$ cat src/rtl/cpu_types_pkg.sv
// Shared CPU datapath types: word/register widths, writeback/destination selects,
// memory-access FSM states and the pipeline latch payloads of the MEM/WB end.
package cpu_types_pkg;

  localparam int unsigned WORD_W  = 32;
  localparam int unsigned REG_W   = 5;
  localparam int unsigned JAL_REG = 31;

  typedef logic [WORD_W-1:0] word_t;
  typedef logic [REG_W-1:0]  regbits_t;

  typedef enum logic [1:0] {
    SEL_ALU  = 2'd0,
    SEL_LOAD = 2'd1,
    SEL_LUI  = 2'd2,
    SEL_NPC  = 2'd3
  } regsel_t;

  typedef enum logic [1:0] {
    DST_RT  = 2'd0,
    DST_RD  = 2'd1,
    DST_JAL = 2'd2
  } regdst_t;

  typedef enum logic {
    IDLE = 1'b0,
    DONE = 1'b1
  } mem_state_t;

  typedef struct packed {
    logic     valid;
    word_t    aluout;
    word_t    stdat;
    word_t    lui;
    word_t    npc;
    regbits_t wsel;
    regsel_t  regsel;
    logic     regwr;
    logic     dren;
    logic     dwen;
    logic     halt;
  } exmem_t;

  typedef struct packed {
    logic     valid;
    logic     regwr;
    regbits_t wsel;
    regsel_t  regsel;
    word_t    aluout;
    word_t    lui;
    word_t    npc;
    word_t    load;
  } memwb_t;

  // Destination encoding 3 aliases rt, matching the decoder's unused slot.
  function automatic regbits_t resolve_dst(input logic [1:0] dst,
                                           input regbits_t rt,
                                           input regbits_t rd);
    case (dst)
      2'(DST_RD):  return rd;
      2'(DST_JAL): return REG_W'(JAL_REG);
      default:     return rt;
    endcase
  endfunction

endpackage

$ cat src/rtl/mem_wb_if.sv
// Bundle of the hazard-unit and data-cache signals seen by the MEM/WB stage.
interface mem_wb_if;
  import cpu_types_pkg::*;

  logic  mem_en;
  logic  mem_flush;
  logic  mem_stall;
  logic  dhit;
  word_t dmemload;
  logic  dmemREN;
  logic  dmemWEN;
  word_t dmemaddr;
  word_t dmemstore;

  modport stage  (input  mem_en, mem_flush, dhit, dmemload,
                  output mem_stall, dmemREN, dmemWEN, dmemaddr, dmemstore);
  modport hazard (output mem_en, mem_flush, input mem_stall);
  modport cache  (output dhit, dmemload,
                  input  dmemREN, dmemWEN, dmemaddr, dmemstore);
endinterface

$ cat src/rtl/wb_mux.sv
// Writeback select: picks the result by regSel and suppresses writes to r0.
module wb_mux
  import cpu_types_pkg::*;
(
  input  logic     i_valid,
  input  logic     i_regwr,
  input  regbits_t i_wsel,
  input  regsel_t  i_regsel,
  input  word_t    i_aluout,
  input  word_t    i_load,
  input  word_t    i_lui,
  input  word_t    i_npc,
  output logic     o_wen,
  output regbits_t o_wsel,
  output word_t    o_wdat
);

  always_comb begin
    o_wdat = i_aluout;
    case (i_regsel)
      SEL_LOAD: o_wdat = i_load;
      SEL_LUI:  o_wdat = i_lui;
      SEL_NPC:  o_wdat = i_npc;
      default:  o_wdat = i_aluout;
    endcase
  end

  assign o_wen  = i_valid & i_regwr & (i_wsel != '0);
  assign o_wsel = i_wsel;

endmodule

$ cat src/rtl/mem_wb_stage.sv
// MEM/WB end of the 5-stage pipeline: EX/MEM and MEM/WB latches, data-cache
// handshake and register-file write port. Define MEM_WB_FWD_EN for forwarding outputs.
module mem_wb_stage
  import cpu_types_pkg::*;
(
  input  logic     CLK,
  input  logic     nRST,
  input  logic     mem_en,
  input  logic     mem_flush,
  input  logic     ex_valid,
  input  word_t    ex_aluout,
  input  word_t    ex_stdat,
  input  word_t    ex_lui,
  input  word_t    ex_npc,
  input  regbits_t ex_rt,
  input  regbits_t ex_rd,
  input  logic [1:0] ex_regDst,
  input  logic [1:0] ex_regSel,
  input  logic     ex_regWr,
  input  logic     ex_dREN,
  input  logic     ex_dWEN,
  input  logic     ex_halt,
  input  logic     dhit,
  input  word_t    dmemload,
  output logic     dmemREN,
  output logic     dmemWEN,
  output word_t    dmemaddr,
  output word_t    dmemstore,
  output logic     mem_stall,
  output logic     WEN,
  output regbits_t wsel,
  output word_t    wdat,
  output logic     halt
`ifdef MEM_WB_FWD_EN
  ,
  output logic     fwd_mem_valid,
  output regbits_t fwd_mem_sel,
  output word_t    fwd_mem_dat,
  output logic     fwd_wb_valid,
  output regbits_t fwd_wb_sel,
  output word_t    fwd_wb_dat
`endif
);

  mem_wb_if u_bus ();

  exmem_t     r_exmem;
  memwb_t     r_memwb;
  mem_state_t r_state;
  word_t      r_hold;
  logic       r_halt;

  exmem_t     w_exmem_next;
  logic       w_req;
  logic       w_load_en;
  word_t      w_load_data;

  assign u_bus.mem_en    = mem_en;
  assign u_bus.mem_flush = mem_flush;
  assign u_bus.dhit      = dhit;
  assign u_bus.dmemload  = dmemload;

  // Requests drop once the access has completed and the pipeline is still held.
  assign u_bus.dmemWEN   = r_exmem.valid & r_exmem.dwen & (r_state != DONE);
  assign u_bus.dmemREN   = r_exmem.valid & r_exmem.dren & ~r_exmem.dwen & (r_state != DONE);
  assign u_bus.dmemaddr  = r_exmem.aluout;
  assign u_bus.dmemstore = r_exmem.stdat;
  assign w_req           = u_bus.dmemREN | u_bus.dmemWEN;
  assign u_bus.mem_stall = w_req & ~u_bus.dhit;

  // An enable arriving during a stall is ignored so the access always completes.
  assign w_load_en   = u_bus.mem_en & ~u_bus.mem_stall;
  assign w_load_data = (w_req & u_bus.dhit) ? u_bus.dmemload : r_hold;

  assign dmemREN   = u_bus.dmemREN;
  assign dmemWEN   = u_bus.dmemWEN;
  assign dmemaddr  = u_bus.dmemaddr;
  assign dmemstore = u_bus.dmemstore;
  assign mem_stall = u_bus.mem_stall;
  assign halt      = r_halt;

  always_comb begin
    w_exmem_next        = '0;
    w_exmem_next.valid  = ex_valid;
    w_exmem_next.aluout = ex_aluout;
    w_exmem_next.stdat  = ex_stdat;
    w_exmem_next.lui    = ex_lui;
    w_exmem_next.npc    = ex_npc;
    w_exmem_next.wsel   = resolve_dst(ex_regDst, ex_rt, ex_rd);
    w_exmem_next.regsel = regsel_t'(ex_regSel);
    w_exmem_next.regwr  = ex_regWr;
    w_exmem_next.dren   = ex_dREN;
    w_exmem_next.dwen   = ex_dWEN;
    w_exmem_next.halt   = ex_halt;
  end

  always_ff @(posedge CLK or negedge nRST) begin
    if (!nRST) begin
      r_exmem <= '0;
    end else if (w_load_en) begin
      if (u_bus.mem_flush) r_exmem <= '0;
      else                 r_exmem <= w_exmem_next;
    end
  end

  // Access FSM: DONE remembers a completed access while the pipeline is held.
  always_ff @(posedge CLK or negedge nRST) begin
    if (!nRST) begin
      r_state <= IDLE;
      r_hold  <= '0;
    end else begin
      case (r_state)
        IDLE: begin
          if (w_req & u_bus.dhit) begin
            r_hold <= u_bus.dmemload;
            if (!u_bus.mem_en) r_state <= DONE;
          end
        end
        DONE: begin
          if (u_bus.mem_en) r_state <= IDLE;
        end
        default: r_state <= IDLE;
      endcase
    end
  end

  always_ff @(posedge CLK or negedge nRST) begin
    if (!nRST) begin
      r_memwb <= '0;
      r_halt  <= 1'b0;
    end else if (w_load_en) begin
      r_memwb.valid  <= r_exmem.valid;
      r_memwb.regwr  <= r_exmem.regwr;
      r_memwb.wsel   <= r_exmem.wsel;
      r_memwb.regsel <= r_exmem.regsel;
      r_memwb.aluout <= r_exmem.aluout;
      r_memwb.lui    <= r_exmem.lui;
      r_memwb.npc    <= r_exmem.npc;
      r_memwb.load   <= w_load_data;
      if (r_exmem.valid & r_exmem.halt) r_halt <= 1'b1;
    end
  end

  wb_mux u_wb (
    .i_valid  (r_memwb.valid),
    .i_regwr  (r_memwb.regwr),
    .i_wsel   (r_memwb.wsel),
    .i_regsel (r_memwb.regsel),
    .i_aluout (r_memwb.aluout),
    .i_load   (r_memwb.load),
    .i_lui    (r_memwb.lui),
    .i_npc    (r_memwb.npc),
    .o_wen    (WEN),
    .o_wsel   (wsel),
    .o_wdat   (wdat)
  );

`ifdef MEM_WB_FWD_EN
  // Loads are not forwardable from EX/MEM; their data is not back yet.
  wb_mux u_fwd (
    .i_valid  (r_exmem.valid & ~r_exmem.dren),
    .i_regwr  (r_exmem.regwr),
    .i_wsel   (r_exmem.wsel),
    .i_regsel (r_exmem.regsel),
    .i_aluout (r_exmem.aluout),
    .i_load   ('0),
    .i_lui    (r_exmem.lui),
    .i_npc    (r_exmem.npc),
    .o_wen    (fwd_mem_valid),
    .o_wsel   (fwd_mem_sel),
    .o_wdat   (fwd_mem_dat)
  );

  assign fwd_wb_valid = WEN;
  assign fwd_wb_sel   = wsel;
  assign fwd_wb_dat   = wdat;
`endif

endmodule
$ cat config.mk
export PLATFORM = ihp-sg13g2
export DESIGN_NAME = mem_wb_stage
export DESIGN_NICKNAME = d
export VERILOG_FILES = /design/src/rtl/cpu_types_pkg.sv /design/src/rtl/mem_wb_if.sv /design/src/rtl/wb_mux.sv /design/src/rtl/mem_wb_stage.sv
export SDC_FILE = /design/constraint.sdc
export NUM_CORES = 1
export LEC_CHECK = 0
export BUFFER_PORTS_ARGS = -buffer_cell sg13g2_buf_2
export CAP_MARGIN = 20
export CORE_MARGIN = 20
export CORE_UTILIZATION = 59
export CTS_CLUSTER_SIZE = 7
export DETAILED_ROUTE_END_ITERATION = 10
export GPL_TIMING_DRIVEN = 0
export PLACE_DENSITY = 0.88
export SYNTH_ARGS = -nofsm -noshare
export SYNTH_HDL_FRONTEND = slang
export SYNTH_SLANG_ARGS = --single-unit
$ cat constraint.sdc
create_clock -name CLK -period 4.2 [get_ports CLK]
set_clock_uncertainty 0.2 [all_clocks]
set_input_delay 0.42 -clock CLK [delete_from_list [all_inputs] [get_ports CLK]]
set_output_delay 0.42 -clock CLK [all_outputs]
set_load 0.05 [all_outputs]
[Word level (Yosys, flattened, before mapping)]
Index checks and enable logic that the tools add are counted.
W data, S select, Z words.
Operators by class
  equality and inequality tests: 5
  multiplexer cells: 7
  bitwise gates (word level): 16
  reductions and logical operators: 2
Operator list (count)
  $mux W140: 1
  $pmux W32 S3: 1
  $mux W32: 1
  $and A1 B1 Y1: 11
  $pmux W5 S2: 1
  $eq A2 B2 Y1 const B: 3
  $reduce_bool A5 Y1: 1
  $eq A2 B1 Y1 const B: 2
  $not A1 Y1: 4
  $mux W1: 2
  $pmux W1 S2: 1
  $reduce_and A2 Y1: 1
  $or A1 B1 Y1: 1
Word-level totals
  register bits after elaboration: 311
  bits of input ports: 184
  output and inout port bits: 106
  word-level logic and storage cells: 52

[Depth between registers and ports, before layout]
Gate-level depths: netlist of the first run.
  depth in word-level cells: 8
  depth in mapped cells: 7
  depth with buffers taken out: 4

[Modules after synthesis]
A second synthesis of the first run with hierarchy kept.
Second synthesis, totals
  cell total of the unflattened synthesis: 1032
  area total of the unflattened synthesis: 25384.1 µm²
Modules (own cells, without submodules)
  mem_wb_stage: instances 1, cells an instance 983, area an instance 23861.8 µm², seq. area each 15235.5 µm²
  wb_mux: instances 1, cells an instance 49, area an instance 1522.3 µm², seq. area each 0.0 µm²

[Worst setup path before layout of the first run]
No wires, ideal clock.
  kind: register -> output
  start point: register r_memwb[129] in the netlist's numbering
  end point: output wdat[10]
  arrival time: 980 ps
  required time: 3580 ps
  path slack: 2600 ps
  cell stages (with the launch flop): 4
  path buffers: 2
  path through: dfrbpq_1 -> buf_1 -> buf_2 -> mux4_1
On the way
  longest elaborated chain between the ends: 2
  elaborated cells on any way between the ends: 4
  classes of those cells: eq/ne (3); mux (1)
RTL lines
  from (decl): RTL line mem_wb_stage.sv:48  | memwb_t r_memwb;
  $eq A2 B2 Y1 or $eq A2 B1 Y1 (tied branches): RTL line wb_mux.sv:20  | case (i_regsel)
  $pmux W32 S3 *: RTL line wb_mux.sv:20
  to (decl): RTL line mem_wb_stage.sv:32  | output word_t wdat,
Every way passes the cells marked *; elsewhere a longest branch is shown, timed or not.

[Worst setup path in the final report of the first run]
  start point: register r_exmem[139] in the netlist's numbering
  end point: register r_exmem (netlist bit dmemaddr[26])
On the way
  longest elaborated chain between the ends: 7
  elaborated cells on any way between the ends: 9
  classes of those cells: bitwise (9)
RTL lines
  from (decl): RTL line mem_wb_stage.sv:47  | exmem_t r_exmem;
  from (signal assigned): RTL line mem_wb_stage.sv:102  | else r_exmem <= w_exmem_next;
  $and A1 B1 Y1 (3 in series): RTL line mem_wb_stage.sv:65  | assign u_bus.dmemREN = r_exmem.valid & r_exmem.dren & ~r_exmem.dwen & (r_state != DONE);
  $or A1 B1 Y1 *: RTL line mem_wb_stage.sv:68  | assign w_req = u_bus.dmemREN | u_bus.dmemWEN;
  $and A1 B1 Y1 *: RTL line mem_wb_stage.sv:69  | assign u_bus.mem_stall = w_req & ~u_bus.dhit;
  $not A1 Y1 *: RTL line mem_wb_stage.sv:72  | assign w_load_en = u_bus.mem_en & ~u_bus.mem_stall;
  $and A1 B1 Y1 *: RTL line mem_wb_stage.sv:72
Marks and branches as above.
A chain may end at the register's enable or synchronous reset.

==> results.toml, run 1 <==
[clock_tree]
cts_buffers = 54
cts_hold_buf = 0
clock_path_buffers = 3
post_cts_resized = 0
htree_levels = 3
clock_sinks = 311
cts_setup_buffers = 0
root_buffer = "buf_8"
clock_latency_ps = 310
cts_tree = "done"
cts.clk_slew.worst_paths_ps = 20

[synth]
ys_seq_area_share_pct = 58.37
synth_area_leaders = "dfrbpq_1 58%, mux2_1 17%, nor2b_1 4.7%, mux4_1 4.7%, buf_16 3.6%"
ys_top_cells_by_count = "311 x dfrbpq_1, 250 x mux2_1, 136 x nor2b_1"
syn_inst = 1098
yosysMostFrequentCell = "dfrbpq_1"
ys_warn_count = 1
syn_area_um2 = 26100
ys_seq_elements = 311
avgSynthCellArea_um2 = 23.77
syn-num-nets = 1282
synth_top_area_share_pct = 58.37
yosysUniqueCellTypes = 23
yosysTopAreaCell = "dfrbpq_1"
ys.flop_type = "dfrbpq_1"

[power_and_ir_drop]
worst_ir_drop_vdd_mv = 4.391
power_mw = 8.927
power.density_nw_per_um2 = 279.2
p_leak_nw = 986.6

[placement]
dp_worst_setup_slack_ps = 1613
io_buffers = 286
dp_hpwl_um = 45670
place.gp.congestion = 0.5915

[die]
io_pins = 290
die_h_um = 250.3
start_util_pct = 60.96
fp-row-count = 54
die_x_um = 250.3
die-area_um2 = 62670
tapCellCount = 0
coreArea_um2 = 42820

[sta]
fin_ws_ps = 1618
final.setup.tns_ps = 0
min_period_ps = 2582
timing.fmax_mhz = 387.3
finalSetupViolCount = 0
relSlewSlack_pct = 67.18
rsz0062_at_grt = "false"
worstMarginPinSlew_ps = 823.0
drv_fanout = 0
fin_crit_sh_pct = 61.47
hold_violations = 0
drv_slew = 0

[run]
max_cap_violations = 0

[global_route]
grt_pass1_wl_um = 83670
grt_max_degree = 9
grt_util_all_layers_pct = 11.94
grt_pass1_vias = 10540
overflow = 0
antenna_found_initial = 0

[routing]
routed-wl-metal3_um = 25750
metal4WireLength_um = 1157
metal2_length_um = 30420
top_layer = "Metal4"
drt-wirelength-per-cell_um = 36.68
first_iter_violations = 516
drc = 0
finalWirelength_um = 57330
first_pass_iters = 4
viasPerCell = 6.244
vias = 9760
ant_nets = 0

[setup_path]
ff2ff_path_depth = 9
r2r_start = "r_exmem[139]$_DFFE_PN0P_"
crit_slowest_cell = "buf_1"
r2r_slack_ps = 1620
slowest_delay_ps = 620
crit_chain = "nor2b_2 -> nand2_2 -> o21ai_1 -> buf_8 -> buf_16 -> buf_1 -> buf_16 -> buf_1 -> mux2_1"
reg2reg_to = "dmemaddr[26]$_DFFE_PN0P_"
arrival_ps = 2570
cp_max_fo = 8
cp-start-kind = "register"
critPathKind = "reg2reg"
crit_path_end_kind = "register"
required_ps = 4190

[layout]
fin_util_pct = 74.68
drive_above_1_share_pct = 25.02
area_growth_pct = 22.50
final_nets = 1745
diodes = 0

[min_path]
hp-start = "mem_en"
min_to = "r_state$_DFF_PN0_"
hold_depth = 2
hold_class = "in2reg"

[outcome]
status = "finished clean"
report_power, final:
group          internal, mW  total, mW  switching [mW]
clock network          1.81       2.70           0.886
registers              4.67       4.86           0.198
logic                 0.651       1.37           0.716
total                  7.13       8.93            1.80
how the worst max path moves through the flow:
| stage | startpoint | endpoint | cells past startpoint |
|---|---|---|---|
| 6_report | r_exmem[139]$_DFFE_PN0P_ | dmemaddr[26]$_DFFE_PN0P_ | 9 |
| 5_1_grt | r_exmem[139]$_DFFE_PN0P_ | dmemaddr[26]$_DFFE_PN0P_ | 9 |
| 4_1_cts | r_exmem[139]$_DFFE_PN0P_ | dmemaddr[28]$_DFFE_PN0P_ | 9 |
| 3_5_place_dp | r_exmem[139]$_DFFE_PN0P_ | dmemaddr[28]$_DFFE_PN0P_ | 9 |
| 3_3_place_gp | nRST | r_memwb[42]$_DFFE_PN0P_ | 1 |
| 2_1_floorplan | r_memwb[129]$_DFFE_PN0P_ | wdat[10] | 3 |
worst max-delay path: cells and delay by family (launching register included):
kind,cells,cell delay (ps)
muxes,1,230
AOI/OAI and AO/OA,1,140
DFF,1,210
buffers and inverters,5,1370
and+or+nand+nor,2,300
kinds of logic (layout without fill, tap and decap cells):
logic type             count (synthesis)  in the layout  share of synthesized area, %
DFF                                  311            311                         58.37
muxes                                282            282                         22.05
and+or+nand+nor                      227            227                         7.382
buffers and inverters                209            674                         9.120
AOI/OAI and AO/OA                     69             69                         3.079
metrics by stage:
step / area (um^2) / instances / hold WS, ps
2_1_floorplan: 26100 / 1098 / 63.41
3_3_place_gp: 28700 / 1384 / 69.26
3_5_place_dp: 29570 / 1505 / 76.06
4_1_cts: 31980 / 1563 / 20.26
5_1_grt: 31980 / 1563 / 14.57
6_report: 31980 / 1563 / 36.62
layout by cell type (no fill, tap or decap), types with 32 or more instances in the layout:
master and instances:
inv_1 68, buf_2 299, mux4_1 32, buf_16 69, mux2_1 250, a221oi_1 32, o21ai_1 34, buf_1 218
dfrbpq_1 311, nor2_1 43, nand2_1 35, nor2b_1 136
registers in the layout, summed over array words and instances, names as in the netlist:
register / flops
r_state: 1
halt: 1
dmemaddr: 32
dmemstore: 32
r_exmem: 76
r_hold: 32
r_memwb: 137
cell type report:
| cell class | instances | area (um^2) |
|---|---|---|
| flip-flops and latches | 311 | 15240 |
| fillers | 1591 | 10840 |
| multi-input cells | 578 | 8486 |
| repair buffers | 407 | 3473 |
| clock buffers | 57 | 2390 |
| plain buffers | 141 | 2010 |
| inverters | 68 | 370.1 |
| clock inverters | 1 | 10.89 |
routing by layer:
metal | vias to the layer above | global-route usage, %
Metal1 | 4908 | -
Metal3 | 177 | 19.07
Metal2 | 4675 | 29.70
Metal5 | - | 0
Metal4 | 0 | 0.07691
(Power assumes the default switching activity.)
==> run 2, diff against run 1 <==
Settings changed: CORE_UTILIZATION 59 to 56, PLACE_DENSITY 0.88 to 0.84.
Clock period 4.2 ns to 2.56 ns, I/O delays scaled along.
==> run 2 against run 1 <==
  * Sequential power up 64%
  * First-iteration DRC count up 46%
  * Design area grew 8.1%
  * Critical endpoint is now wdat[19]
  * Critical path depth down 4
  * Sequential share of layout area fell by 3.6 points
  * Final cell count rose by 10%
  * Via count is 13% higher
  * Power up 67%
  * Worst setup slack got worse by 1300 ps
==> results.toml, run 2 (same netlist as run 1, synthesis figures left out) <==
[layout]
drive_above_1_share_pct = 22.82
layout_commonest_cell = "dfrbpq_1"
largest_reg_flops = 137
diodes = 0
design_area_um2 = 34570
reg_top3 = "r_memwb: 137 flops, r_exmem: 76 flops"
final_nets = 1904
fin_util_pct = 75.77
area_growth_pct = 32.43
stdcell_count = 1722
nFillCells = 1579
layout_common_cells = "311 x dfrbpq_1, 301 x buf_2, 250 x mux2_1"
max_flop_register = "r_memwb"

[clock_tree]
htree_levels = 3
cts.clk_slew.worst_paths_ps = 30
root_buffer = "buf_8"
clock_latency_ps = 320
clock_sinks = 311
cts_buffers = 54
cts_setup_buffers = 0
clock_path_buffers = 3
cts_tree = "done"

[routing]
finalWirelength_um = 65980
ant_nets = 0
drt-wirelength-per-cell_um = 38.32
viasPerCell = 6.412
vias = 11040
drc = 0
first_pass_iters = 4
first_iter_violations = 752

[setup_path]
reg2reg_to = "dmemaddr[30]$_DFFE_PN0P_"
r2r_start = "r_exmem[139]$_DFFE_PN0P_"
worst-path-buf-inv = 4
critPathKind = "reg2out"
crit_path_end_kind = "output port"
cp-start-kind = "register"
crit_start = "r_memwb[129]$_DFFE_PN0P_"
cp_max_fo = 8
r2r_slack_ps = 320
ff2ff_path_depth = 9
crit_chain = "buf_1 -> buf_2 -> buf_1 -> mux4_1 -> buf_2"
crit_family = "buffers and inverters"
required_ps = 2100
crit_slowest_cell = "buf_1"
slowest_delay_ps = 410
arrival_ps = 1820

[placement]
place.gp.congestion = 0.5966
io_buffers = 286
dp_worst_setup_slack_ps = 31.31
dp_hpwl_um = 45420
placed_cells = 1506
post_dp_cell_area_um2 = 29580

[run]
max_cap_violations = 0

[min_path]
hp-start = "ex_lui[2]"
hold_depth = 3
min_to = "r_exmem[45]$_DFFE_PN0P_"
hold_class = "in2reg"

[die]
start_util_pct = 57.21
tapCellCount = 0
die_h_um = 255.9
io_pins = 290
die-area_um2 = 65480
fp-row-count = 56
coreArea_um2 = 45620
die_x_um = 255.9

[sta]
hold_violations = 0
final.setup.tns_ps = 0
hold_slack_ps = 25.50
drv_slew = 0
relSlewSlack_pct = 81.19
min_period_ps = 2279
rsz0062_at_grt = "false"
drv_fanout = 0
timing.fmax_mhz = 438.8
fin_crit_sh_pct = 89.03
fin_ws_ps = 280.9
finalSetupViolCount = 0
worstMarginPinSlew_ps = 471.5

[global_route]
grt_max_degree = 9
grt_pass1_wl_um = 95220
antenna_found_initial = 0
grt_pass1_vias = 11430
overflow = 0
use_metal4_pct = 1.021
grt_use_metal3_pct = 18.90
busiest_layer = "Metal2"
grt_util_all_layers_pct = 12.97
gr-usage-metal2_pct = 33.71

[power_and_ir_drop]
p_leak_nw = 1064
power_mw = 14.87
worst_ir_drop_vdd_mv = 6.523
power.density_nw_per_um2 = 430.3

[outcome]
status = "finished clean"
-- run 2: changes by cell type in the layout (fill, tap and decap cells not counted), sizes merged --
cell and change:
buf +1, dlygate4sd3 +158
-- run 2: repair_timing --
item,4_1_cts,5_1_grt
hold buffers,153,5
resized for setup,1,1
setup endpoints to repair,1,13
hold endpoints to repair,185,5
gates cloned,0,0
-- run 2: metal layers --
layer | vias to the layer above | share of wire [%] | wire length (um)
Metal1 | 5237 | - | -
Metal2 | 5403 | 53 | 35090
Metal3 | 400 | 42 | 27460
Metal4 | 2 | 5.2 | 3399
Metal5 | - | 0.048 | 32
-- run 2: worst register-to-register path, delay by kind of cell, from the launching register on --
family / cells / stage delay (ps)
buffers and inverters: 5 / 1060
muxes: 1 / 260
and+or+nand+nor: 2 / 250
DFF: 1 / 210
AOI/OAI and AO/OA: 1 / 130
-- run 2: worst max path at each step --
| stage | endpoint | slack [ps] | cells past startpoint |
|---|---|---|---|
| 6_report | wdat[19] | 280 | 5 |
| 2_1_floorplan | wdat[10] | 1120 | 3 |
| 3_3_place_gp | dmemaddr[9]$_DFFE_PN0P_ | -1820 | 1 |
| 4_1_cts | r_memwb[90]$_DFFE_PN0P_ | 70 | 9 |
| 5_1_grt | wdat[15] | 160 | 5 |
| 3_5_place_dp | dmemaddr[16]$_DFFE_PN0P_ | 30 | 9 |
-- run 2: cell type report --
class                      count  area [um^2]  area share [%]
buffer                       141         2010           5.816
clock buffer                  57         2390           6.913
multi-input combinational    578         8486           24.55
inverter                      68        370.1           1.071
clock inverter                 1        10.89         0.03149
timing repair buffer         566         6064           17.54
sequential                   311        15240           44.08
-- run 2: power breakdown --
| group | switching [mW] | internal (mW) |
|---|---|---|
| Sequential | 0.339 | 7.65 |
| Combinational | 1.23 | 1.19 |
| Clock | 1.49 | 2.97 |
| Total | 3.06 | 11.8 |
==> run 3, diff against run 2 <==
Settings changed: ABC_AREA set to 1.
==> run 3 against run 2 <==
  * Worst setup slack worse by 150 ps
  * Via count up 28%
  * Clock power is essentially flat
  * Utilization increased by 1.4 points
  * Synthesized cell count is 40% higher
  * Highest routed layer unchanged
  * Largest cell class unchanged
  * Global-route usage increased by 1.7 points
  * Hold slack gained 26 ps
  * Sequential cell count unchanged
  * Design area grew 2.1%
  * Final cell count up 29%
  * First-iteration DRC count increased by 48%
  * Largest power group unchanged
==> results.toml, run 3 <==
[power_and_ir_drop]
switching_share_pct = 20.95
pwr-share-seq_pct = 54.6
clkPwrFrac_pct = 31.0
worst_ir_drop_vdd_mv = 7.653
p_leak_nw = 1017
power_mw = 14.33
power.density_nw_per_um2 = 406.1
switching_power_mw = 3.003
intPower_mw = 11.33
p_comb_share_pct = 14.3

[layout]
fin_util_pct = 77.21
layout_common_cells = "574 x nand2_1, 311 x dfrbpq_1, 300 x buf_2"
reg_top3 = "r_memwb: 137 flops, r_exmem: 76 flops"
design_area_um2 = 35300
largest_reg_flops = 137
final_nets = 2402
area_growth_pct = 34.44
max_flop_register = "r_memwb"
drive_above_1_share_pct = 19.14
diodes = 0
regArea_um2 = 15240
layout_commonest_cell = "nand2_1"
multi_input_area_um2 = 7689
nFillCells = 1646

[clock_tree]
cts_tree = "done"
htree_levels = 3
cts.clk_slew.worst_paths_ps = 30
clock_latency_ps = 320
root_buffer = "buf_8"
clock_sinks = 311
cts_buffers = 54
cts_setup_buffers = 0
clock_path_buffers = 3

[synth]
ys_seq_area_share_pct = 58.03
avgSynthCellArea_um2 = 17.03
syn_inst = 1542
ys_warn_count = 1
ys.flop_type = "dfrbpq_1"
yosysUniqueCellTypes = 21
synth_top_area_share_pct = 58.03
syn_area_um2 = 26260
syn-num-nets = 1726
ys_seq_elements = 311
synth_area_leaders = "dfrbpq_1 58%, nand2_1 16%, o21ai_1 8.5%, buf_16 4.1%, buf_1 2.8%"
yosysTopAreaCell = "dfrbpq_1"
yosysMostFrequentCell = "nand2_1"
ys_top_cells_by_count = "574 x nand2_1, 311 x dfrbpq_1, 245 x o21ai_1"

[die]
tapCellCount = 0
die_h_um = 256.5
die-area_um2 = 65810
io_pins = 290
die_x_um = 256.5
fp-row-count = 56
start_util_pct = 57.43
coreArea_um2 = 45720

[setup_path]
reg2reg_to = "dmemstore[14]$_DFFE_PN0P_"
r2r_slack_ps = 130
crit_chain = "nand2_2 -> a21oi_2 -> buf_8 -> nand2_2 -> nand2_2 -> buf_16 -> buf_2 -> buf_16 -> buf_2 -> buf_16 -> buf_1 -> nand2_1 -> o21ai_1"
cp_max_fo = 8
r2r_start = "r_exmem[139]$_DFFE_PN0P_"
required_ps = 2520
slowest_delay_ps = 370
arrival_ps = 2400
crit_family = "buffers and inverters"
crit_start = "r_exmem[139]$_DFFE_PN0P_"
worst-path-buf-inv = 7
critPathKind = "reg2reg"
crit_slowest_cell = "buf_2"
crit_path_end_kind = "register"
ff2ff_path_depth = 13
cp-start-kind = "register"

[routing]
finalWirelength_um = 74420
drc = 0
vias = 14150
first_pass_iters = 5
ant_nets = 0
drt-wirelength-per-cell_um = 33.52
viasPerCell = 6.375
first_iter_violations = 1111

[sta]
relSlewSlack_pct = 79.51
fin_crit_sh_pct = 95.08
drv_slew = 0
rsz0062_at_grt = "false"
worstMarginPinSlew_ps = 513.9
drv_fanout = 0
min_period_ps = 2434
fin_ws_ps = 126.1
timing.fmax_mhz = 410.9
finalSetupViolCount = 0
hold_violations = 0

[global_route]
antenna_found_initial = 0
grt_max_degree = 11
grt_util_all_layers_pct = 14.62
grt_pass1_wl_um = 108400
overflow = 0
grt_pass1_vias = 13550

[placement]
dp_hpwl_um = 51550
dp_worst_setup_slack_ps = -223.9
post_dp_cell_area_um2 = 29950
io_buffers = 288
place.gp.congestion = 0.6075

[min_path]
hold_depth = 3
hold_class = "in2reg"
min_to = "r_hold[31]$_DFFE_PN0N_"
hp-start = "dhit"

[run]
max_cap_violations = 0

[outcome]
status = "finished clean"
[run 3: cell types whose count changed in the layout (fill, tap and decap cells not counted), sizes merged, moves of 36 or more]
| cell | change |
|---|---|
| nor2 | -41 |
| nand2 | +542 |
| o21ai | +211 |
| nand3 | +36 |
| buf | +63 |
| inv | +45 |
| nor2b | -134 |
| a22oi | +64 |
| mux2 | -250 |
[run 3: how the worst max path moves through the flow]
stage / end / slack, ps / depth (start not counted)
finish: dmemstore[14]$_DFFE_PN0P_ / 130 / 13
global route: dmemstore[14]$_DFFE_PN0P_ / 10 / 13
CTS: r_memwb[103]$_DFFE_PN0P_ / 9 / 13
detailed placement: dmemstore[2]$_DFFE_PN0P_ / -220 / 13
global placement: r_state$_DFF_PN0_ / -1760 / 1
floorplan: wdat[10] / 1270 / 5
[run 3: metal layers]
metal	GRT usage (%)	wire length, um	vias up
Metal4	1.884	7489	25
Metal5	0	84	-
Metal3	20.99	30620	963
Metal1	-	-	6505
Metal2	37.66	36230	6659
[run 3: worst reg2reg max path: stages (launching register included)]
cell	delay (ps)
dfrbpq_1	220
nand2_2	90
a21oi_2	90
buf_8	100
nand2_2	70
nand2_2	60
buf_16	80
buf_2	220
buf_16	150
buf_2	370
buf_16	190
buf_1	170
nand2_1	170
o21ai_1	110
[run 3: repair_timing]
| action | CTS | global route |
|---|---|---|
| hold buffers | 178 | 0 |
| hold endpoints to repair | 174 | 0 |
| resized for setup | 2 | 1 |
| setup endpoints to repair | 137 | 147 |
[run 3: layout make-up]
type	instances	share of cell area, %
flip-flops and latches	311	43.16
clock inverters	1	0.03084
repair buffers	620	18.82
plain buffers	170	7.669
inverters	113	1.773
multi-input cells	948	21.78
clock buffers	57	6.769
[run 3: through the flow]
step / hold slack, ps / TNS [ps] / std cells
finish: 51.49 / 0 / 2220
global route: 42.72 / 0 / 2220
CTS: 25.54 / 0 / 2215
detailed placement: 79.14 / -19160 / 1979
global placement: 73.15 / -508960 / 1830
floorplan: 64.07 / 0 / 1542
[run 3: power groups by stage]
stage / registers, mW / clock network [mW] / logic [mW]
floorplan: 7.75 / 0 / 1.14
global placement: 7.91 / 0 / 1.66
detailed placement: 7.85 / 0 / 1.81
CTS: 7.81 / 4.43 / 1.99
global route: 7.87 / 4.61 / 2.20
finish: 7.83 / 4.45 / 2.06
[run 3: logic make-up after synthesis]
logic type,synth area share [%]
compound gates,11.23
xor+xnor,0.05528
buf+inv,12.69
flops,58.03
simple gates,17.99
